File: src/rtl/booth_multiplier_seq_if.sv
// Start/busy/done handshake bundle for the sequential Booth multiplier.
// The master drives the operands and start; the slave returns status and product halves.
interface booth_multiplier_seq_if #(
  parameter int REG_SIZE = 32
);
  logic                start;
  logic [REG_SIZE-1:0] Multiplicand;
  logic [REG_SIZE-1:0] Multiplier;
  logic                busy;
  logic                done;
  logic [REG_SIZE-1:0] HI;
  logic [REG_SIZE-1:0] LO;

  modport master (
    output start, Multiplicand, Multiplier,
    input  busy, done, HI, LO
  );

  modport slave (
    input  start, Multiplicand, Multiplier,
    output busy, done, HI, LO
  );
endinterface

File: src/rtl/booth_multiplier_seq.sv
// Sequential radix-2 Booth signed multiplier for the ezRISC MUL instruction.
// Retires one Booth step per clock and delivers a 2*REG_SIZE-bit product as HI/LO.
module booth_multiplier_seq #(
  parameter int REG_SIZE = 32
) (
  input  logic                   clock,
  input  logic                   clear_n,
  booth_multiplier_seq_if.slave  bus
);

  localparam int CW = (REG_SIZE > 1) ? $clog2(REG_SIZE) : 1;
  localparam logic [CW-1:0] LAST_STEP = CW'(REG_SIZE - 1);

  typedef enum logic [1:0] {
    IDLE = 2'd0,
    RUN  = 2'd1,
    DONE = 2'd2
  } state_t;

  state_t              state;
  logic [REG_SIZE:0]   acc;
  logic [REG_SIZE:0]   mcand;
  logic [REG_SIZE-1:0] mplier;
  logic                q_prev;
  logic [CW-1:0]       count;

  logic [REG_SIZE:0]   sum;
  logic [REG_SIZE:0]   acc_next;
  logic [REG_SIZE-1:0] mplier_next;
  logic                q_prev_next;
  logic                accept;

  assign accept = bus.start && (state == IDLE || state == DONE);

  // A and M carry one extra sign bit so subtracting the most negative multiplicand cannot overflow.
  always_comb begin
    sum = acc;
    unique case ({mplier[0], q_prev})
      2'b01:   sum = acc + mcand;
      2'b10:   sum = acc - mcand;
      default: sum = acc;
    endcase
    {acc_next, mplier_next, q_prev_next} = {sum[REG_SIZE], sum, mplier};
  end

  always_ff @(posedge clock or negedge clear_n) begin
    if (!clear_n) begin
      state    <= IDLE;
      acc      <= '0;
      mcand    <= '0;
      mplier   <= '0;
      q_prev   <= 1'b0;
      count    <= '0;
      bus.busy <= 1'b0;
      bus.done <= 1'b0;
      bus.HI   <= '0;
      bus.LO   <= '0;
    end else begin
      unique case (state)
        IDLE, DONE: begin
          bus.done <= 1'b0;
          if (accept) begin
            state    <= RUN;
            acc      <= '0;
            mcand    <= {bus.Multiplicand[REG_SIZE-1], bus.Multiplicand};
            mplier   <= bus.Multiplier;
            q_prev   <= 1'b0;
            count    <= '0;
            bus.busy <= 1'b1;
          end else begin
            state    <= IDLE;
            bus.busy <= 1'b0;
          end
        end

        RUN: begin
          acc    <= acc_next;
          mplier <= mplier_next;
          q_prev <= q_prev_next;
          count  <= count + 1'b1;
          // The last step publishes the shifted result directly, saving a cycle.
          if (count == LAST_STEP) begin
            state    <= DONE;
            bus.busy <= 1'b0;
            bus.done <= 1'b1;
            bus.HI   <= acc_next[REG_SIZE-1:0];
            bus.LO   <= mplier_next;
          end
        end

        default: begin
          state    <= IDLE;
          bus.busy <= 1'b0;
          bus.done <= 1'b0;
        end
      endcase
    end
  end

endmodule

File: src/flat_wrapper.sv
// flat-port wrapper written by rule: the top's interface ports become plain ports
module booth_multiplier_seq_flat 
#(
  parameter int REG_SIZE = 32
)
  (clock, clear_n, bus_start, bus_Multiplicand, bus_Multiplier, bus_busy, bus_done, bus_HI, bus_LO);
  booth_multiplier_seq_if #(.REG_SIZE(REG_SIZE)) bus_i ();
  input  logic clock;
  input  logic clear_n;
  input wire logic [$bits(bus_i.start)-1:0] bus_start;
  input wire logic [$bits(bus_i.Multiplicand)-1:0] bus_Multiplicand;
  input wire logic [$bits(bus_i.Multiplier)-1:0] bus_Multiplier;
  output wire logic [$bits(bus_i.busy)-1:0] bus_busy;
  output wire logic [$bits(bus_i.done)-1:0] bus_done;
  output wire logic [$bits(bus_i.HI)-1:0] bus_HI;
  output wire logic [$bits(bus_i.LO)-1:0] bus_LO;
  assign bus_i.start = bus_start;
  assign bus_i.Multiplicand = bus_Multiplicand;
  assign bus_i.Multiplier = bus_Multiplier;
  assign bus_busy = bus_i.busy;
  assign bus_done = bus_i.done;
  assign bus_HI = bus_i.HI;
  assign bus_LO = bus_i.LO;
  booth_multiplier_seq #(.REG_SIZE(REG_SIZE)) u_core (.clock(clock), .clear_n(clear_n), .bus(bus_i));
endmodule
File: config.mk
export PLATFORM = asap7
export DESIGN_NAME = booth_multiplier_seq_flat
export DESIGN_NICKNAME = d
export VERILOG_FILES = /design/src/rtl/booth_multiplier_seq_if.sv /design/src/rtl/booth_multiplier_seq.sv /design/src/flat_wrapper.sv
export SDC_FILE = /design/constraint.sdc
export NUM_CORES = 1
export LEC_CHECK = 0
export BUFFER_PORTS_ARGS = -buffer_cell BUFx2_ASAP7_75t_R
export CAP_MARGIN = 20
export CORE_ASPECT_RATIO = 1.1
export CORE_MARGIN = 0.75
export CORE_UTILIZATION = 55
export CORNER = TC
export CTS_BUF_LIST = BUFx16f_ASAP7_75t_R
export DETAILED_ROUTE_END_ITERATION = 10
export GPL_ROUTABILITY_DRIVEN = 0
export PLACE_DENSITY_LB_ADDON = 0.3
export REMOVE_ABC_BUFFERS = 1
export SETUP_SLACK_MARGIN = 5.0
export SYNTH_ARGS = -nofsm -noshare
export SYNTH_HDL_FRONTEND = slang
export SYNTH_SLANG_ARGS = --single-unit
File: constraint.sdc
# times in ps, capacitances in fF
create_clock -name clock -period 550 [get_ports clock]
set_input_delay 110 -clock clock [delete_from_list [all_inputs] [get_ports clock]]
set_output_delay 110 -clock clock [all_outputs]
set_load 0.5 [all_outputs]
==> qor.txt <==
OUTCOME
---------------------------------------------------------------------------------
Outcome                                                              finished, final reports clean

FLOORPLAN
---------------------------------------------------------------------------------
Total number of placement rows                                                 68
Num ports                                                                     133
Die outline height                                                        20.1 µm
Initial core utilization                                                    0.559
Width of the chip                                                         18.4 µm
Core region area                                                          309 µm²
Total die area                                                            370 µm²

DETAILED ROUTING
---------------------------------------------------------------------------------
Amount of wire on M3 after detailed routing                               1960 µm
M2 wire length                                                            1330 µm
Vias per inst                                                                7.68
Initial DRC Count                                                             352
Detailed-route wire length                                                3830 µm
Vias post-DR                                                                13.1k
M4 routed wirelength                                                       454 µm
Number of nets still failing antenna checks after routing                       0
Detailed-router iteration count before antenna repair                           4
Post-DR wirelength/cell                                                   2.24 µm
Drt drc                                                                         0

STA
---------------------------------------------------------------------------------
Minimum hold slack                                                        56.5 ps
Least-Margin Pin Slew                                                      197 ps
Slew margin rel.                                                            0.385
Post-route fraction of the period consumed by the critical path             0.975
Count of endpoints failing hold in the final timing report                      0
Post-Route Skew                                                           6.99 ps
Setup repair after global routing missed its margin                          true
Shortest clock period the worst path allows after layout                   536 ps
Final count of pins violating max slew                                          0
Highest attainable clock frequency                                       1860 MHz
Worst Slack Setup Final                                                   13.5 ps
Final setup TNS                                                              0 ps
Number of failing setup endpoints in the final timing report                    0

WORST SETUP PATH
---------------------------------------------------------------------------------
Top fanout value on the critical path                                          15
Endpoint type of the worst setup path                                    register
Required time of the critical path                                         601 ps
Critical path class                                                       reg2reg
Arrival time worst endpoint                                                588 ps
Startpoint type of the worst setup path                                  register

GLOBAL ROUTING
---------------------------------------------------------------------------------
Overall overflow remaining after global route                                   0
Wire length of the first global-routing pass                              6020 µm
Pin count of the biggest net entering global routing                           98
Aggregate global-route resource usage                                       0.125
Number of global-route vias before repair                                   12.0k

CLOCKING
---------------------------------------------------------------------------------
Quantity of hold-fixing buffers added after cts                                 0
CTS Buf Count                                                                  17
CTS max path bufs                                                               2
Deepest level of the CTS H-tree                                                 4
Later-pin clock latency in the skew report                                  63 ps
Clock transition at path regs                                               14 ps
Clock tree from TritonCTS                                                    done
Clk Tree Root Cell                                                   BUFx16f_ASAP7_75t_R
Number of clock sinks seen by CTS                                             168

PLACEMENT
---------------------------------------------------------------------------------
Count of input and output buffers                                             132
DP Wirelength                                                             2720 µm
Worst setup timing slack at the placement stage                           11.8 ps
Placement Cell Area                                                       192 µm²

LOGIC SYNTHESIS
---------------------------------------------------------------------------------
Library cell occupying the most area in the post-synthesis netlist   DFFASRHQNx1_ASAP7_75t_R
Number of synthesized register bits                                           168
Largest cells by area after synthesis                                DFFASRHQNx1_ASAP7_75t_R 37%, OA21x2_ASAP7_75t_R 5.7%, AO21x1_ASAP7_75t_R 5.7%, XNOR2x2_ASAP7_75t_R 5.5%, NAND2x1_ASAP7_75t_R 3.4%
Sequential share of the synthesized area                                    0.369
Top FF cell, synth                                                   DFFASRHQNx1_ASAP7_75t_R
Synthesized instance count                                                  1,270
Cell area after synthesis                                                 173 µm²
Synthesized area divided by synthesized cell count                      0.136 µm²
Area share of the leading cell type in the synthesized netlist              0.369
Count of cell types in the netlist                                             45
Synth warnings                                                                  1
Fraction of registers with async set/reset                                   1.00

FINAL LAYOUT
---------------------------------------------------------------------------------
Fillers                                                                     1,645
# nets final                                                                1,630
Share of layout cells above drive strength 1                                0.378
Post-route cell area                                                      201 µm²
Ant diodes                                                                      0
Area growth from synthesis to layout                                        16.2%
Multi-input logic area                                                   96.8 µm²
Sequential cell area                                                     63.7 µm²

JOB
---------------------------------------------------------------------------------
Number of maximum-capacitance constraint violations                             0

HOLD PATH
---------------------------------------------------------------------------------
Hold Crit Class                                                           reg2reg

-- cells by family after synthesis --
logic type               count (synthesis)  share of synthesized area
AND/OR/NAND/NOR                        382                      0.204
flip-flops                             168                      0.369
XOR/XNOR                                89                     0.0828
AO/OA/AOI/OAI                          393                      0.256
other                                    1                   0.000253
buffers and inverters                  216                     0.0714
adder cells (fa/ha/maj)                 21                     0.0164
-- flip-flops by register name, summed over array words and instances (netlist names) --
name             count
u_core.acc          32
u_core.bus.HI       32
u_core.bus.LO       32
u_core.bus.busy      1
u_core.count         5
u_core.mcand        32
u_core.mplier       32
u_core.q_prev        1
u_core.state         1
-- placed cells by master, fill, tap and decap left out, types with 5 or more instances in the layout --
cell type                  n
DFFASRHQNx1_ASAP7_75t_R  168
TIEHIx1_ASAP7_75t_R      168
BUFx2_ASAP7_75t_R        131
INVx1_ASAP7_75t_R        126
AO21x1_ASAP7_75t_R       113
OA21x2_ASAP7_75t_R        97
NAND2x1_ASAP7_75t_R       68
AND2x2_ASAP7_75t_R        65
OR3x1_ASAP7_75t_R         60
XNOR2x2_ASAP7_75t_R       59
BUFx3_ASAP7_75t_R         54
OR2x2_ASAP7_75t_R         45
AND3x1_ASAP7_75t_R        41
NOR2x1_ASAP7_75t_R        39
AO32x1_ASAP7_75t_R        36
AOI21x1_ASAP7_75t_R       31
OA211x2_ASAP7_75t_R       29
XOR2x2_ASAP7_75t_R        28
OAI22x1_ASAP7_75t_R       27
AND4x1_ASAP7_75t_R        20
OAI21x1_ASAP7_75t_R       20
MAJx2_ASAP7_75t_R         20
OR4x1_ASAP7_75t_R         17
BUFx16f_ASAP7_75t_R       17
AND5x1_ASAP7_75t_R        10
NAND3x1_ASAP7_75t_R        8
OA31x2_ASAP7_75t_R         7
BUFx6f_ASAP7_75t_R         7
INVx2_ASAP7_75t_R          6
AO221x1_ASAP7_75t_R        5
AOI211x1_ASAP7_75t_R       5
AO22x1_ASAP7_75t_R         5
-- path summary, 6_finish.rpt --
path                                                  to  depth (start not counted)                         from  slack [ps]
hold reg to reg                u_core.acc[3]$_DFFE_PN0P_                          1    u_core.acc[3]$_DFFE_PN0P_          57
setup reg to reg              u_core.acc[25]$_DFFE_PN0P_                         13  u_core.mcand[3]$_DFFE_PN0P_          14
setup / recovery              u_core.acc[25]$_DFFE_PN0P_                         13  u_core.mcand[3]$_DFFE_PN0P_          14
hold / removal                 u_core.acc[3]$_DFFE_PN0P_                          1    u_core.acc[3]$_DFFE_PN0P_          57
max in group asynchronous     u_core.acc[28]$_DFFE_PN0P_                          2                      clear_n         316
min in group asynchronous  u_core.bus.HI[10]$_DFFE_PN0P_                          1                      clear_n          72
-- critical path: stages, from the launching register on --
cell and delay [ps]:
DFFASRHQNx1_ASAP7_75t_R 61, AND4x2_ASAP7_75t_R 55, BUFx6f_ASAP7_75t_R 31, AO22x1_ASAP7_75t_R 26, XOR2x2_ASAP7_75t_R 35, XNOR2x2_ASAP7_75t_R 39, OR3x1_ASAP7_75t_R 33, OR4x1_ASAP7_75t_R 33
OA211x2_ASAP7_75t_R 43, OA21x2_ASAP7_75t_R 36, OA211x2_ASAP7_75t_R 42, XNOR2x1_ASAP7_75t_R 27, OR3x1_ASAP7_75t_R 30, AO32x1_ASAP7_75t_R 30
-- per-stage QoR --
step / utilization / instances
after floorplan: - / 1349
after global placement: 0.621 / 1667
after detailed placement: 0.621 / 1667
after CTS: 0.646 / 1699
after global routing: 0.649 / 1711
final: 0.649 / 1711
-- cell usage after synthesis (22+ instances only) --
cell type	n
AND3x1_ASAP7_75t_R	42
OAI22x1_ASAP7_75t_R	27
XOR2x2_ASAP7_75t_R	28
OR3x1_ASAP7_75t_R	60
NAND2x1_ASAP7_75t_R	68
AOI21x1_ASAP7_75t_R	31
DFFASRHQNx1_ASAP7_75t_R	168
NOR2x1_ASAP7_75t_R	39
OA211x2_ASAP7_75t_R	29
OR2x2_ASAP7_75t_R	45
BUFx2_ASAP7_75t_R	77
INVx1_ASAP7_75t_R	127
OA21x2_ASAP7_75t_R	97
XNOR2x2_ASAP7_75t_R	59
AND2x2_ASAP7_75t_R	65
AND4x1_ASAP7_75t_R	22
AO21x1_ASAP7_75t_R	113
AO32x1_ASAP7_75t_R	37
-- per-layer routing --
metal,global-route usage,part of all wire,vias to the layer above
M1,-,-,4838
M2,0.282,0.35,7309
M3,0.267,0.51,899
M4,0.0356,0.12,100
M5,0.0253,0.023,0
M6,0,0,0
M7,0,0,-
-- cell type report --
| class | count | share of cell area |
|---|---|---|
| clock buffers | 17 | 0.0271 |
| tie cells | 168 | 0.0366 |
| multi-input cells | 885 | 0.482 |
| flip-flops and latches | 168 | 0.317 |
| clock inverters | 15 | 0.0117 |
| repair buffers | 194 | 0.0777 |
| inverters | 128 | 0.0281 |
| well taps | 136 | 0.0197 |
-- timing repair --
| action | in CTS | in global routing |
|---|---|---|
| endpoints found under the hold margin | 0 | 0 |
| setup buffers | 0 | 12 |
| gates resized for setup | 0 | 4 |
| setup endpoints to repair | 0 | 14 |
Power is left out: the tool's default activity adds up to more than one toggle a clock period on the data nets, which glitch-free logic cannot reach.
